## src/rtl/fetch_unit.sv

```systemverilog
// rtl/fetch_unit.sv - instruction fetch front end with prefetch queue and redirect handling
// Purpose: issues sequential word fetches to a variable-latency instruction memory.
//          Each returned word is tagged with its PC and buffered in an in-order
//          prefetch queue. The head of the queue is presented to the core.
//          A redirect flushes the queue and discards responses still in flight,
//          then restarts fetch at the new PC.
// Ports:
//   clk, rst                 clock (rising edge), asynchronous active-low reset
//   imem_req_valid/ready     fetch request handshake
//   imem_req_addr            word-aligned fetch address (always the current fetch PC)
//   imem_rsp_valid/data      in-order response word from instruction memory
//   redirect_valid/pc        restart fetch at redirect_pc (low two bits ignored)
//   instr_valid/ready        queue head handshake towards the core
//   instr, instr_pc          queue head word and its PC (registered)
module fetch_unit #(
   parameter logic [31:0] RESET_PC = 32'h0000_0000,
   parameter int unsigned DEPTH    = 2
) (
   input  logic        clk,
   input  logic        rst,
   output logic        imem_req_valid,
   input  logic        imem_req_ready,
   output logic [31:0] imem_req_addr,
   input  logic        imem_rsp_valid,
   input  logic [31:0] imem_rsp_data,
   input  logic        redirect_valid,
   input  logic [31:0] redirect_pc,
   output logic        instr_valid,
   input  logic        instr_ready,
   output logic [31:0] instr,
   output logic [31:0] instr_pc
);
   localparam int PW = (DEPTH > 1) ? $clog2(DEPTH) : 1;
   localparam int CW = $clog2(DEPTH + 1);

   logic [31:0]   fetch_pc_q, fetch_pc_d;
   logic [CW-1:0] outstanding_q, outstanding_d;
   logic [CW-1:0] discard_q, discard_d;
   logic [CW-1:0] count_q, count_d;
   logic [PW-1:0] tag_wr_q, tag_wr_d, tag_rd_q, tag_rd_d;
   logic [PW-1:0] head_q, head_d, tail_q, tail_d;
   logic [31:0]   tag_q   [DEPTH];
   logic [31:0]   tag_d   [DEPTH];
   logic [31:0]   qpc_q   [DEPTH];
   logic [31:0]   qpc_d   [DEPTH];
   logic [31:0]   qdata_q [DEPTH];
   logic [31:0]   qdata_d [DEPTH];

   logic          pop, rsp, keep, accept, req_ok;
   logic [CW:0]   occ;
   logic [1:0]    unused_redirect_lsb;

   assign unused_redirect_lsb = redirect_pc[1:0];

   function automatic logic [PW-1:0] ptr_inc(input logic [PW-1:0] p);
      return (p == PW'(DEPTH - 1)) ? '0 : p + PW'(1);
   endfunction

   always_comb begin
      pop    = (count_q != '0) & instr_ready;
      rsp    = imem_rsp_valid;
      // Credit check: a slot freed by this cycle's pop can be reused by this cycle's request.
      occ    = (CW+1)'(outstanding_q) + (CW+1)'(count_q) - (CW+1)'(pop);
      req_ok = rst & ~redirect_valid & (occ < (CW+1)'(DEPTH));
      accept = req_ok & imem_req_ready;
      // Responses belonging to pre-redirect requests (or arriving in a redirect cycle) are dropped.
      keep   = rsp & ~redirect_valid & (discard_q == '0);

      fetch_pc_d    = fetch_pc_q;
      outstanding_d = outstanding_q + CW'(accept) - CW'(rsp);
      discard_d     = discard_q;
      count_d       = count_q;
      tag_wr_d      = tag_wr_q;
      tag_rd_d      = tag_rd_q;
      head_d        = head_q;
      tail_d        = tail_q;
      tag_d         = tag_q;
      qpc_d         = qpc_q;
      qdata_d       = qdata_q;

      // The tag FIFO tracks every in-flight request, discarded or not, so tags
      // of dropped responses are consumed as those responses drain.
      if (accept) begin
         tag_d[tag_wr_q] = fetch_pc_q;
         tag_wr_d        = ptr_inc(tag_wr_q);
         fetch_pc_d      = fetch_pc_q + 32'd4;
      end
      if (rsp) begin
         tag_rd_d = ptr_inc(tag_rd_q);
      end

      if (redirect_valid) begin
         fetch_pc_d = {redirect_pc[31:2], 2'b00};
         discard_d  = outstanding_q - CW'(rsp);
         count_d    = '0;
         head_d     = '0;
         tail_d     = '0;
      end else begin
         if (rsp && (discard_q != '0)) begin
            discard_d = discard_q - CW'(1);
         end
         if (keep) begin
            qpc_d[tail_q]   = tag_q[tag_rd_q];
            qdata_d[tail_q] = imem_rsp_data;
            tail_d          = ptr_inc(tail_q);
         end
         if (pop) begin
            head_d = ptr_inc(head_q);
         end
         count_d = count_q + CW'(keep) - CW'(pop);
      end
   end

   always_ff @(posedge clk or negedge rst) begin
      if (!rst) begin
         fetch_pc_q    <= RESET_PC;
         outstanding_q <= '0;
         discard_q     <= '0;
         count_q       <= '0;
         tag_wr_q      <= '0;
         tag_rd_q      <= '0;
         head_q        <= '0;
         tail_q        <= '0;
         tag_q         <= '{default: '0};
         qpc_q         <= '{default: '0};
         qdata_q       <= '{default: '0};
      end else begin
         fetch_pc_q    <= fetch_pc_d;
         outstanding_q <= outstanding_d;
         discard_q     <= discard_d;
         count_q       <= count_d;
         tag_wr_q      <= tag_wr_d;
         tag_rd_q      <= tag_rd_d;
         head_q        <= head_d;
         tail_q        <= tail_d;
         tag_q         <= tag_d;
         qpc_q         <= qpc_d;
         qdata_q       <= qdata_d;
      end
   end

   assign imem_req_valid = req_ok;
   assign imem_req_addr  = fetch_pc_q;
   assign instr_valid    = (count_q != '0);
   // Head is gated so the outputs read zero whenever the queue is empty.
   assign instr          = instr_valid ? qdata_q[head_q] : 32'h0;
   assign instr_pc       = instr_valid ? qpc_q[head_q]   : 32'h0;

   a_rsp_with_outstanding: assert property (@(posedge clk) disable iff (!rst)
      imem_rsp_valid |-> (outstanding_q != '0));
   a_discard_bound: assert property (@(posedge clk) disable iff (!rst)
      discard_q <= outstanding_q);
   a_occupancy_bound: assert property (@(posedge clk) disable iff (!rst)
      ((CW+1)'(outstanding_q) + (CW+1)'(count_q)) <= (CW+1)'(DEPTH));
endmodule

```

## config.mk

```make
export PLATFORM = asap7
export DESIGN_NAME = fetch_unit
export DESIGN_NICKNAME = d
export VERILOG_FILES = /design/src/rtl/fetch_unit.sv
export SDC_FILE = /design/constraint.sdc
export NUM_CORES = 1
export LEC_CHECK = 0
export BUFFER_PORTS_ARGS = -buffer_cell BUFx2_ASAP7_75t_R
export CORE_UTILIZATION = 30
export CORNER = BC
export DETAILED_ROUTE_END_ITERATION = 7
export RECOVER_POWER = 25
export SLEW_MARGIN = 20
export SYNTH_ARGS = -nofsm -noshare
export SYNTH_HDL_FRONTEND = slang
export SYNTH_SLANG_ARGS = --single-unit
```

## constraint.sdc

```tcl
# times in ps, capacitances in fF
create_clock -name clk -period 520 [get_ports clk]
set_input_delay 104 -clock clk [delete_from_list [all_inputs] [get_ports clk]]
set_output_delay 104 -clock clk [all_outputs]
set_load 2 [all_outputs]
```

==> results of run 1 <==
cells in the final DEF (no fill, tap or decap), types with 5 or more instances in the layout:
cell type	n
AO21x1_ASAP7_75t_R	159
AND2x2_ASAP7_75t_R	9
BUFx3_ASAP7_75t_R	11
BUFx6f_ASAP7_75t_R	5
NOR2x1_ASAP7_75t_R	140
AOI21x1_ASAP7_75t_R	31
DFFASRHQNx1_ASAP7_75t_R	224
BUFx2_ASAP7_75t_R	164
OR3x1_ASAP7_75t_R	11
AO32x1_ASAP7_75t_R	8
OA21x2_ASAP7_75t_R	64
BUFx16f_ASAP7_75t_R	12
TIEHIx1_ASAP7_75t_R	224
AND3x1_ASAP7_75t_R	34
OR2x2_ASAP7_75t_R	6
NAND2x1_ASAP7_75t_R	128
OR4x1_ASAP7_75t_R	14
XNOR2x2_ASAP7_75t_R	6
INVx1_ASAP7_75t_R	130
OA211x2_ASAP7_75t_R	64
AO221x1_ASAP7_75t_R	10
AND4x1_ASAP7_75t_R	10
metal layers:
layer	GRT usage, %	vias to the layer above	routed length, um
M7	0	-	0
M6	0	0	0
M5	1.09	0	72
M4	1.82	91	329
M3	12.4	582	1690
M2	17.0	6693	1600
M1	-	4377	-
worst reg2reg max path: cells and delay by family (launching register included):
kind	cells	stage delay, ps
DFF	1	58
and+or+nand+nor	1	85
AOI/OAI and AO/OA	3	76
buffers and inverters	1	46
registers in the layout, summed over array words and instances (netlist names):
signal	cells
tag_q	60
outstanding_q	2
tag_wr_q	1
head_q	1
count_q	2
imem_req_addr	30
qdata_q	64
discard_q	2
tail_q	1
qpc_q	60
tag_rd_q	1
cell type report:
class / count / area share (%)
multi-input cells: 736 / 36.5
inverters: 130 / 2.88
well taps: 174 / 2.57
repair buffers: 179 / 6.87
clock inverters: 4 / 0.399
clock buffers: 20 / 2.72
tie cells: 228 / 5.05
flip-flops and latches: 224 / 43.0
stage by stage:
step                std cells  cell area [sq um]
finish                   1695                198
global route             1695                198
CTS                      1695                198
detailed placement       1671                191
global placement         1671                191
floorplan                1412                180
cell usage after synthesis (all sizes together):
cell type	n	area share, %
DFFASRHQN	224	50
AO21	159	8.2
NOR2	140	7.2
INV	130	3.3
NAND2	128	6.6
BUF	94	4.2
OA211	64	4.4
OA21	64	3.8
AND3	35	1.8
AOI21	31	2.1
OR4	15	0.91
OR3	14	0.76
AO221	13	1.1
AND2	11	0.57
AND4	11	0.66
AO32	8	0.55
OR2	7	0.38
XNOR2	6	0.57
AND5	4	0.27
OAI21	4	0.27
OR5	4	0.27
AO222	3	0.31
NOR3	3	0.28
OA31	3	0.39
AOI211	2	0.21
AOI221	2	0.24
AO22	1	0.077
AOI22	1	0.086
NAND3	1	0.094
OAI22	1	0.086
TIEHI	1	0.026
TIELO	1	0.026
XOR2	1	0.094
worst min-delay path by stage:
stage | startpoint | endpoint | slack (ps) | depth (start not counted)
after CTS | tag_q[49]$_DFFE_PN0P_ | tag_q[49]$_DFFE_PN0P_ | 40 | 1
final | tag_q[41]$_DFFE_PN0P_ | tag_q[41]$_DFFE_PN0P_ | 40 | 1
after detailed placement | tag_q[36]$_DFFE_PN0P_ | tag_q[36]$_DFFE_PN0P_ | 40 | 1
after global routing | tag_q[36]$_DFFE_PN0P_ | tag_q[36]$_DFFE_PN0P_ | 41 | 1
after global placement | tag_q[40]$_DFFE_PN0P_ | tag_q[40]$_DFFE_PN0P_ | 39 | 1
after floorplan | tag_q[43]$_DFFE_PN0P_ | tag_q[43]$_DFFE_PN0P_ | 38 | 1
power groups by stage:
| stage | clock (uW) | combinational (uW) | sequential [uW] |
|---|---|---|---|
| 6_report | 550 | 1140 | 1340 |
| 2_1_floorplan | 0 | 983 | 1310 |
| 5_1_grt | 578 | 1200 | 1360 |
| 4_1_cts | 556 | 1140 | 1340 |
| 3_3_place_gp | 0 | 1130 | 1360 |
| 3_5_place_dp | 0 | 1140 | 1360 |
kinds of logic (layout without fill, tap and decap cells):
| family | after synthesis | in the layout | synth area share (%) |
|---|---|---|---|
| buf+inv | 224 | 333 | 7.55 |
| simple gates | 373 | 373 | 19.8 |
| xor+xnor | 7 | 7 | 0.661 |
| flops | 224 | 224 | 50.0 |
| other cells | 2 | 228 | 0.0515 |
| compound gates | 356 | 356 | 21.9 |
==> impl_metrics.sql, run 1 <==
INSERT INTO impl_metrics (metric_group, metric, value, unit) VALUES
('outcome', 'outcome', 'finished, final reports clean', ''),
('worst_setup_path', 'worst-endpoint-arrival', '300', 'ps'),
('global_routing', 'grt_use_total', '6.59', '%'),
('worst_setup_path', 'critical_path.reg2reg.startpoint', 'outstanding_q[0]$_DFF_PN0_', ''),
('worst_setup_path', 'critical_path.startpoint', 'head_q$_DFFE_PN0P_', ''),
('routing', 'firstDrtPassIters', '3', ''),
('die', 'floorplan.core_area', '558', 'sq um'),
('clock_network', 'max-clock-path-buffers', '3', ''),
('worst_setup_path', 'worst-path-stages', '4', ''),
('timing', 'grt_setup_unrepaired', 'no', ''),
('yosys', 'yosysSeqAreaShare', '50.0', '%'),
('power', 'total_power', '3030', 'uW'),
('die', 'die-height', '25.8', 'um'),
('placement', 'pre_cts_slack', '169', 'ps'),
('placement', 'post-dp-hpwl', '2.47', 'mm'),
('worst_setup_path', 'crit_path_cell_trace', 'BUFx6f > NAND2x1 > OA211x2 > BUFx2', ''),
('timing', 'setup-tns-final', '0', 'ps'),
('clock_network', 'cts_tree', 'built', ''),
('routing', 'detail_route.wirelength', '3.69', 'mm'),
('timing', 'finalSetupViolCount', '0', ''),
('worst_setup_path', 'regToRegEndpoint', 'tag_q[5]$_DFFE_PN0P_', ''),
('placement', 'place_congestion', '0.538', ''),
('power', 'power_frac_seq', '44.3', '%'),
('yosys', 'postSynthAreaPerCell', '0.143', 'sq um'),
('routing', 'routed-via-count', '11743', ''),
('die', 'initial_utilization', '30.4', '%'),
('yosys', 'yosysWarnings', '1', ''),
('clock_network', 'cts_repair_resize_count', '0', ''),
('clock_network', 'root_buffer', 'BUFx8_ASAP7_75t_R', ''),
('final_layout', 'utilization_of_the_core_after_routing', '35.4', '%'),
('worst_setup_path', 'timing.critical_path.buf_inv', '2', ''),
('timing', 'pnr_worst_setup_slack', '116', 'ps'),
('worst_setup_path', 'worst-r2r-setup-slack', '239', 'ps'),
('global_routing', 'grt_first_pass_wirelength', '5.75', 'mm'),
('power', 'clkPwrFrac', '18.1', '%'),
('timing', 'max_freq', '2480', 'MHz'),
('worst_setup_path', 'crit_family', 'flip-flops', ''),
('timing', 'max_slew.worst_pin.slew', '249', 'ps'),
('timing', 'layout_min_cycle_time', '404', 'ps'),
('worst_setup_path', 'critical_path.startpoint_type', 'flop', ''),
('worst_setup_path', 'critical_path.max_fanout', '39', ''),
('power', 'power.share.combinational', '37.5', '%'),
('final_layout', 'drive_above_1_share', '24.4', '%'),
('timing', 'fin_hold_ws', '39.7', 'ps'),
('power', 'power.net_switching', '1050', 'uW'),
('die', 'floorplan.rows', '87', ''),
('power', 'power_density', '15300', 'nW/um^2'),
('timing', 'max-slew-margin-rel', '22.1', '%'),
('power', 'sw_frac_of_total', '34.7', '%'),
('power', 'leak', '0.0926', 'uW'),
('worst_setup_path', 'crit_path_top_delay_cell', 'DFFASRHQNx1_ASAP7_75t_R', ''),
('final_layout', 'fin_nets', '1584', ''),
('clock_network', 'clock_latency_late_sink', '66', 'ps'),
('timing', 'timing_hold_violations_final', '0', ''),
('clock_network', 'cts.repair_timing.setup_buffer_count', '0', ''),
('clock_network', 'cts_inserted_buffers', '15', ''),
('job', 'maxCapViolations', '0', ''),
('yosys', 'synth_cell_types', '40', ''),
('placement', 'count_of_input_and_output_buffers', '161', ''),
('routing', 'ant_nets', '0', ''),
('clock_network', 'htreeDepth', '1', ''),
('worst_setup_path', 'capture_point_of_the_critical_path', 'instr_pc[29]', ''),
('final_layout', 'layout.filler_cells', '2602', ''),
('final_layout', 'register_area', '84.9', 'sq um'),
('routing', 'iter_0_drt_violations', '267', ''),
('yosys', 'post_syn_area', '170', 'sq um'),
('clock_network', 'cts_sinks', '224', ''),
('routing', 'post-route-drc-count', '0', ''),
('final_layout', 'multi_input_area', '72.1', 'sq um'),
('power', 'power.ir.vdd_worst', '3.55', 'mV'),
('global_routing', 'number_of_global_route_vias_before_repair', '10582', '');
No activity file was read; power rests on OpenSTA's default activity.
==> inputs of run 2 (changes only) <==
Clock period 520 ps to 340 ps, I/O delays scaled along.
==> run 2 against run 1 <==
  * The run now ends with capacitance limit, slew limit unresolved
  * Final cell count increased by 0.77%
  * Combinational power increased by 54%
  * Sequential share of layout area decreased by 0.38 points
  * Flip-flop and latch count unchanged
  * Die area unchanged
  * First-iteration DRC count increased by 18%
  * Sequential power increased by 52%
  * Count of clock-buffer cells in the layout increased by 1
  * Global-route usage about the same
  * Via count decreased by 0.61%
==> impl_metrics.sql, run 2 (synthesis gave the netlist of run 1 again) <==
INSERT INTO impl_metrics (metric_group, metric, value, unit) VALUES
('die', 'initial_utilization', '30.4', '%'),
('worst_setup_path', 'crit_path_top_delay_cell', 'DFFASRHQNx1_ASAP7_75t_R', ''),
('routing', 'avgViaCountPerCell', '6.83', ''),
('placement', 'pre_cts_slack', '60.2', 'ps'),
('worst_setup_path', 'critical_path_class', 'flop to output port', ''),
('final_layout', 'largest_register_ffs', '64', ''),
('timing', 'timing_hold_violations_final', '0', ''),
('timing', 'finalSetupViolCount', '0', ''),
('placement', 'count_of_input_and_output_buffers', '161', ''),
('routing', 'firstDrtPassIters', '3', ''),
('routing', 'route.layer.m2.wl', '1.57', 'mm'),
('placement', 'post-dp-hpwl', '2.57', 'mm'),
('timing', 'drv_slew', '164', ''),
('timing', 'grt_setup_unrepaired', 'no', ''),
('final_layout', 'area_growth_syn_to_layout', '17.4', '%'),
('routing', 'ant_nets', '0', ''),
('timing', 'layout_min_cycle_time', '320', 'ps'),
('job', 'maxCapViolations', '2', ''),
('global_routing', 'globalRouteOverflowTotal', '0', ''),
('worst_setup_path', 'worst-endpoint-arrival', '252', 'ps'),
('clock_network', 'cts_hold_buf', '0', ''),
('routing', 'iter_0_drt_violations', '315', ''),
('placement', 'place_congestion', '0.553', ''),
('routing', 'wl_per_cell', '2.16', 'um'),
('final_layout', 'drive_above_1_share', '25.1', '%'),
('power', 'power_density', '23200', 'nW/um^2'),
('timing', 'max_freq', '3120', 'MHz'),
('global_routing', 'number_of_global_route_vias_before_repair', '10612', ''),
('die', 'floorplan.rows', '87', ''),
('power', 'leak', '0.0946', 'uW'),
('routing', 'post-route-drc-count', '0', ''),
('routing', 'routed-via-count', '11671', ''),
('power', 'power.ir.vdd_worst', '5.44', 'mV'),
('worst_setup_path', 'critical_path.max_stage_delay', '85', 'ps'),
('clock_network', 'clock_latency_late_sink', '64', 'ps'),
('timing', 'final_worst_path_cycle_share', '94.1', '%'),
('worst_setup_path', 'crit_family', 'flip-flops', ''),
('clock_network', 'cts_inserted_buffers', '14', ''),
('outcome', 'violated_checks', 'capacitance limit, slew limit', ''),
('die', 'num_io_pins', '168', ''),
('worst_setup_path', 'crit_path_cell_trace', 'BUFx6f > NAND2x1 > OA211x2 > BUFx2', ''),
('clock_network', 'root_buffer', 'BUFx8_ASAP7_75t_R', ''),
('clock_network', 'cts_tree', 'built', ''),
('routing', 'detailroute.wirelength.m4', '359', 'um'),
('outcome', 'outcome', 'complete, but fails checks', ''),
('worst_setup_path', 'critical_path.max_fanout', '34', ''),
('timing', 'fin_worst_skew', '5.62', 'ps'),
('global_routing', 'grt_first_pass_wirelength', '5.71', 'mm'),
('worst_setup_path', 'required_worst_endpoint', '272', 'ps'),
('clock_network', 'htreeDepth', '1', ''),
('global_routing', 'grt_max_degree', '116', ''),
('clock_network', 'cts_sinks', '224', ''),
('routing', 'detail_route.wirelength', '3.69', 'mm'),
('final_layout', 'largest-register', 'qdata_q', ''),
('timing', 'max_slew.worst_pin.slew', '405', 'ps'),
('worst_setup_path', 'timing.critical_path.buf_inv', '2', ''),
('timing', 'max-slew-margin-rel', '-26.5', '%'),
('die', 'design.die.area', '665', 'sq um'),
('clock_network', 'cts.repair_timing.setup_buffer_count', '0', ''),
('final_layout', 'antenna_cells', '0', ''),
('final_layout', 'biggestRegsByFlops', 'qdata_q x64, qpc_q x60, tag_q x60', ''),
('global_routing', 'grt_use_total', '6.55', '%'),
('routing', 'routed-wl-m3', '1.68', 'mm'),
('clock_network', 'max-clock-path-buffers', '3', ''),
('die', 'dieWidth', '25.8', 'um'),
('clock_network', 'clock_pin_slew_reported_for_the_worst_setup_and_hold_paths_after_clock_tree_synthesis', '15', 'ps'),
('worst_setup_path', 'cp-end-kind', 'output port', ''),
('worst_setup_path', 'critical_path.startpoint_type', 'flop', ''),
('final_layout', 'layout_common_cells', 'DFFASRHQNx1_ASAP7_75t_R (224), TIEHIx1_ASAP7_75t_R (224), BUFx2_ASAP7_75t_R (165), AO21x1_ASAP7_75t_R (159), NOR2x1_ASAP7_75t_R (140)', ''),
('timing', 'pnr_worst_setup_slack', '19.9', 'ps'),
('timing', 'setup-tns-final', '0', 'ps'),
('die', 'die-height', '25.8', 'um'),
('hold_path', 'hold_path.class', 'input port to asynchronous set/reset pin', ''),
('die', 'floorplan.core_area', '558', 'sq um'),
('final_layout', 'fin_nets', '1596', '');
## run 2: changes by cell type in the layout (fill, tap and decap cells not counted), sizes merged
cell / change
BUF: +14
CKINVDC: +1
INV: -2
## run 2: cell type report
class	instances	area [sq um]
sequential	224	84.9
clock inverter	3	0.744
multi-input combinational	736	72.2
fill	2621	359
inverter	130	5.69
tie	228	9.97
timing repair buffer	192	15.3
clock buffer	21	5.39
tap	174	5.07
## run 2: layer usage
layer | up-vias | global-route usage [%] | share of wire, %
M1 | 4402 | - | -
M5 | 0 | 1.08 | 2.1
M4 | 84 | 2.30 | 9.7
M2 | 6628 | 16.4 | 42
M3 | 557 | 12.4 | 46
M6 | 0 | 0 | 0
M7 | - | 0 | 0
## run 2: final timing paths
path / startpoint / to / slack (ps) / cells after the start
worst max register to register: imem_req_addr[2]$_DFFE_PN0P_ / imem_req_addr[18]$_DFFE_PN0P_ / 80 / 5
worst min-delay path: rst / qdata_q[53]$_DFFE_PN0P_ / 13 / 1
worst max-delay path: head_q$_DFFE_PN0P_ / instr[0] / 20 / 4
worst min register to register: tag_q[61]$_DFFE_PN0P_ / tag_q[61]$_DFFE_PN0P_ / 40 / 1
max in group asynchronous: rst / qpc_q[16]$_DFFE_PN0P_ / 121 / 2
min in group clk: redirect_pc[19] / imem_req_addr[19]$_DFFE_PN0P_ / 16 / 3
## run 2: power by group
group / internal, uW / leakage (uW) / switching [uW]
Combinational: 917 / 0.0624 / 847
Sequential: 1660 / 0.0267 / 378
Clock: 448 / 0.00555 / 362
## run 2: worst reg2reg max path: stages (launching register included)
cell and delay, ps:
DFFASRHQNx1_ASAP7_75t_R 58, OR5x1_ASAP7_75t_R 57, OR2x2_ASAP7_75t_R 46, OR5x1_ASAP7_75t_R 46
AND5x1_ASAP7_75t_R 22, AO221x2_ASAP7_75t_R 25
## run 2: metrics by stage
step	utilization (%)	total power, uW	hold slack (ps)	instances	area, sq um
floorplan	-	3510	38.4	1412	180
global placement	34.6	3810	39.5	1684	193
detailed placement	34.6	3840	39.9	1684	193
CTS	35.7	4650	8.93	1708	199
global route	35.7	4800	11.1	1708	199
finish	35.7	4610	12.7	1708	199
## run 2: repair_timing
action	CTS	global route
setup endpoints to repair	0	20
endpoints found under the hold margin	0	0
gates resized for setup	0	1
==> inputs of run 3 (changes only) <==
Settings changed: CELL_PAD_IN_SITES_DETAIL_PLACEMENT from default to 1, CELL_PAD_IN_SITES_GLOBAL_PLACEMENT from default to 1, PLACE_DENSITY_LB_ADDON from default to 0.1.
==> run 3 against run 2 <==
  * The run still ends with capacitance limit, slew limit unresolved
  * Sequential power hardly changed
  * Non-clock buffer count fell by 3
  * Critical path type unchanged
  * Hold slack lost 3.7 ps
  * Setup slack gained 2.4 ps
  * Flip-flop and latch count is the same
  * Critical endpoint is now instr[1]
==> impl_metrics.sql, run 3 (synthesis gave the netlist of run 1 again) <==
INSERT INTO impl_metrics (metric_group, metric, value, unit) VALUES
('final_layout', 'largest_register_ffs', '64', ''),
('power', 'power_density', '23300', 'nW/um^2'),
('routing', 'detail_route.wirelength', '3.98', 'mm'),
('timing', 'drv_slew', '132', ''),
('outcome', 'violated_checks', 'capacitance limit, slew limit', ''),
('clock_network', 'cts_sinks', '224', ''),
('routing', 'avgViaCountPerCell', '6.76', ''),
('timing', 'max_freq', '3150', 'MHz'),
('clock_network', 'cts.repair_timing.setup_buffer_count', '0', ''),
('worst_setup_path', 'critical_path.max_stage_delay', '63', 'ps'),
('job', 'maxCapViolations', '1', ''),
('placement', 'post-dp-hpwl', '2.67', 'mm'),
('global_routing', 'grt_first_pass_wirelength', '6.16', 'mm'),
('placement', 'count_of_input_and_output_buffers', '161', ''),
('die', 'initial_utilization', '30.4', '%'),
('timing', 'grt_setup_unrepaired', 'no', ''),
('timing', 'setup-tns-final', '0', 'ps'),
('worst_setup_path', 'critical_path_class', 'flop to output port', ''),
('die', 'dieWidth', '25.8', 'um'),
('die', 'design.die.area', '665', 'sq um'),
('final_layout', 'antenna_cells', '0', ''),
('worst_setup_path', 'critical_path.startpoint_type', 'flop', ''),
('worst_setup_path', 'cp-end-kind', 'output port', ''),
('clock_network', 'htreeDepth', '1', ''),
('worst_setup_path', 'crit_family', 'flip-flops', ''),
('timing', 'finalSetupViolCount', '0', ''),
('clock_network', 'root_buffer', 'BUFx8_ASAP7_75t_R', ''),
('routing', 'iter_0_drt_violations', '260', ''),
('clock_network', 'cts_inserted_buffers', '15', ''),
('outcome', 'outcome', 'complete, but fails checks', ''),
('timing', 'max_slew.worst_pin.slew', '430', 'ps'),
('timing', 'fin_hold_ws', '8.94', 'ps'),
('final_layout', 'layout.filler_cells', '3264', ''),
('clock_network', 'cts_repair_resize_count', '0', ''),
('worst_setup_path', 'crit_path_cell_trace', 'NAND2x1 > BUFx6f > OA211x2 > BUFx2', ''),
('clock_network', 'cts_tree', 'built', ''),
('global_routing', 'number_of_global_route_vias_before_repair', '10973', ''),
('die', 'die-height', '25.8', 'um'),
('die', 'floorplan.rows', '87', ''),
('worst_setup_path', 'required_worst_endpoint', '272', 'ps'),
('power', 'leak', '0.0938', 'uW'),
('final_layout', 'layout_common_cells', 'DFFASRHQNx1_ASAP7_75t_R (224), TIEHIx1_ASAP7_75t_R (224), BUFx2_ASAP7_75t_R (166), AO21x1_ASAP7_75t_R (159), NOR2x1_ASAP7_75t_R (140)', ''),
('clock_network', 'clock_pin_slew_reported_for_the_worst_setup_and_hold_paths_after_clock_tree_synthesis', '12', 'ps'),
('final_layout', 'largest-register', 'qdata_q', ''),
('hold_path', 'hold_path.class', 'input port to asynchronous set/reset pin', ''),
('routing', 'routed-via-count', '11538', ''),
('routing', 'post-route-drc-count', '0', ''),
('power', 'power.ir.vdd_worst', '5.13', 'mV'),
('clock_network', 'max-clock-path-buffers', '3', ''),
('final_layout', 'biggestRegsByFlops', 'qdata_q x64, qpc_q x60, tag_q x60', ''),
('timing', 'fin_worst_skew', '5.85', 'ps'),
('die', 'floorplan.core_area', '558', 'sq um'),
('global_routing', 'globalRouteOverflowTotal', '0', ''),
('timing', 'final_worst_path_cycle_share', '93.4', '%'),
('worst_setup_path', 'crit_path_top_delay_cell', 'DFFASRHQNx1_ASAP7_75t_R', ''),
('routing', 'ant_nets', '0', ''),
('power', 'total_power', '4620', 'uW'),
('final_layout', 'design_area', '199', 'sq um'),
('timing', 'layout_min_cycle_time', '318', 'ps'),
('routing', 'wl_per_cell', '2.33', 'um'),
('final_layout', 'drive_above_1_share', '24.9', '%'),
('timing', 'timing_hold_violations_final', '0', ''),
('clock_network', 'cts_hold_buf', '0', ''),
('global_routing', 'grt_max_degree', '107', ''),
('die', 'num_io_pins', '168', ''),
('worst_setup_path', 'worst-endpoint-arrival', '250', 'ps'),
('placement', 'placed_inst_area', '193', 'sq um'),
('worst_setup_path', 'timing.critical_path.buf_inv', '2', ''),
('placement', 'place_congestion', '0.533', ''),
('worst_setup_path', 'timing.reg2reg.worst_path_depth', '7', ''),
('final_layout', 'fin_nets', '1594', ''),
('worst_setup_path', 'critical_path.max_fanout', '64', ''),
('timing', 'max-slew-margin-rel', '-34.4', '%'),
('final_layout', 'area_growth_syn_to_layout', '16.9', '%'),
('worst_setup_path', 'worst-path-stages', '4', ''),
('routing', 'firstDrtPassIters', '4', ''),
('clock_network', 'clock_latency_late_sink', '65', 'ps'),
('global_routing', 'grt_use_total', '7.12', '%'),
('worst_setup_path', 'worst-r2r-setup-slack', '88', 'ps');
run 3: changes by cell type in the layout (fill, tap and decap cells not counted), sizes merged:
| cell | previous run | this run |
|---|---|---|
| BUF | 213 | 210 |
| INV | 131 | 133 |
| CKINVDC | 2 | 1 |
run 3: cell type report:
cell class                 count  area [sq um]  area share (%)
timing repair buffer         189          14.8            7.48
tap                          174          5.07            2.56
multi-input combinational    736          72.1            36.3
tie                          228          9.97            5.02
clock inverter                 4         0.569           0.286
clock buffer                  21          5.34            2.69
sequential                   224          84.9            42.8
inverter                     130          5.69            2.86
run 3: worst paths after layout:
check | start | endpoint
hold reg to reg | tag_q[53]$_DFFE_PN0P_ | tag_q[53]$_DFFE_PN0P_
setup reg to reg | outstanding_q[0]$_DFF_PN0_ | tag_q[54]$_DFFE_PN0P_
hold / removal | rst | qdata_q[54]$_DFFE_PN0P_
min in group clk | redirect_pc[19] | imem_req_addr[19]$_DFFE_PN0P_
setup / recovery | count_q[0]$_DFF_PN0_ | instr[1]
max in group asynchronous | rst | tag_q[54]$_DFFE_PN0P_
run 3: per-layer routing:
metal | track usage [%] | vias up | wire (um)
M1 | - | 4398 | -
M2 | 18.3 | 6660 | 1850
M3 | 13.6 | 395 | 1820
M4 | 1.75 | 85 | 236
M5 | 1.20 | 0 | 79
M6 | 0 | 0 | 0
M7 | 0 | - | 0
run 3: stage by stage:
stage	std cells	utilization, %	setup slack [ps]
2_1_floorplan	1412	-	99.7
3_3_place_gp	1681	34.5	58.7
3_5_place_dp	1681	34.5	57.2
4_1_cts	1706	35.6	25.3
5_1_grt	1706	35.6	9.55
6_report	1706	35.6	22.4
run 3: where the power goes:
group          total, uW  switching, uW  internal (uW)
registers           2060            396           1660
logic               1750            833            913
clock network        814            373            442
total               4620           1600           3020
run 3: worst register-to-register path, stage delays in order (launching register included):
cell                     delay (ps)
DFFASRHQNx1_ASAP7_75t_R          59
AO21x1_ASAP7_75t_R               27
AO21x1_ASAP7_75t_R               26
AND3x2_ASAP7_75t_R               22
BUFx6f_ASAP7_75t_R               24
BUFx3_ASAP7_75t_R                39
AND3x1_ASAP7_75t_R               29
AOI21x1_ASAP7_75t_R               9
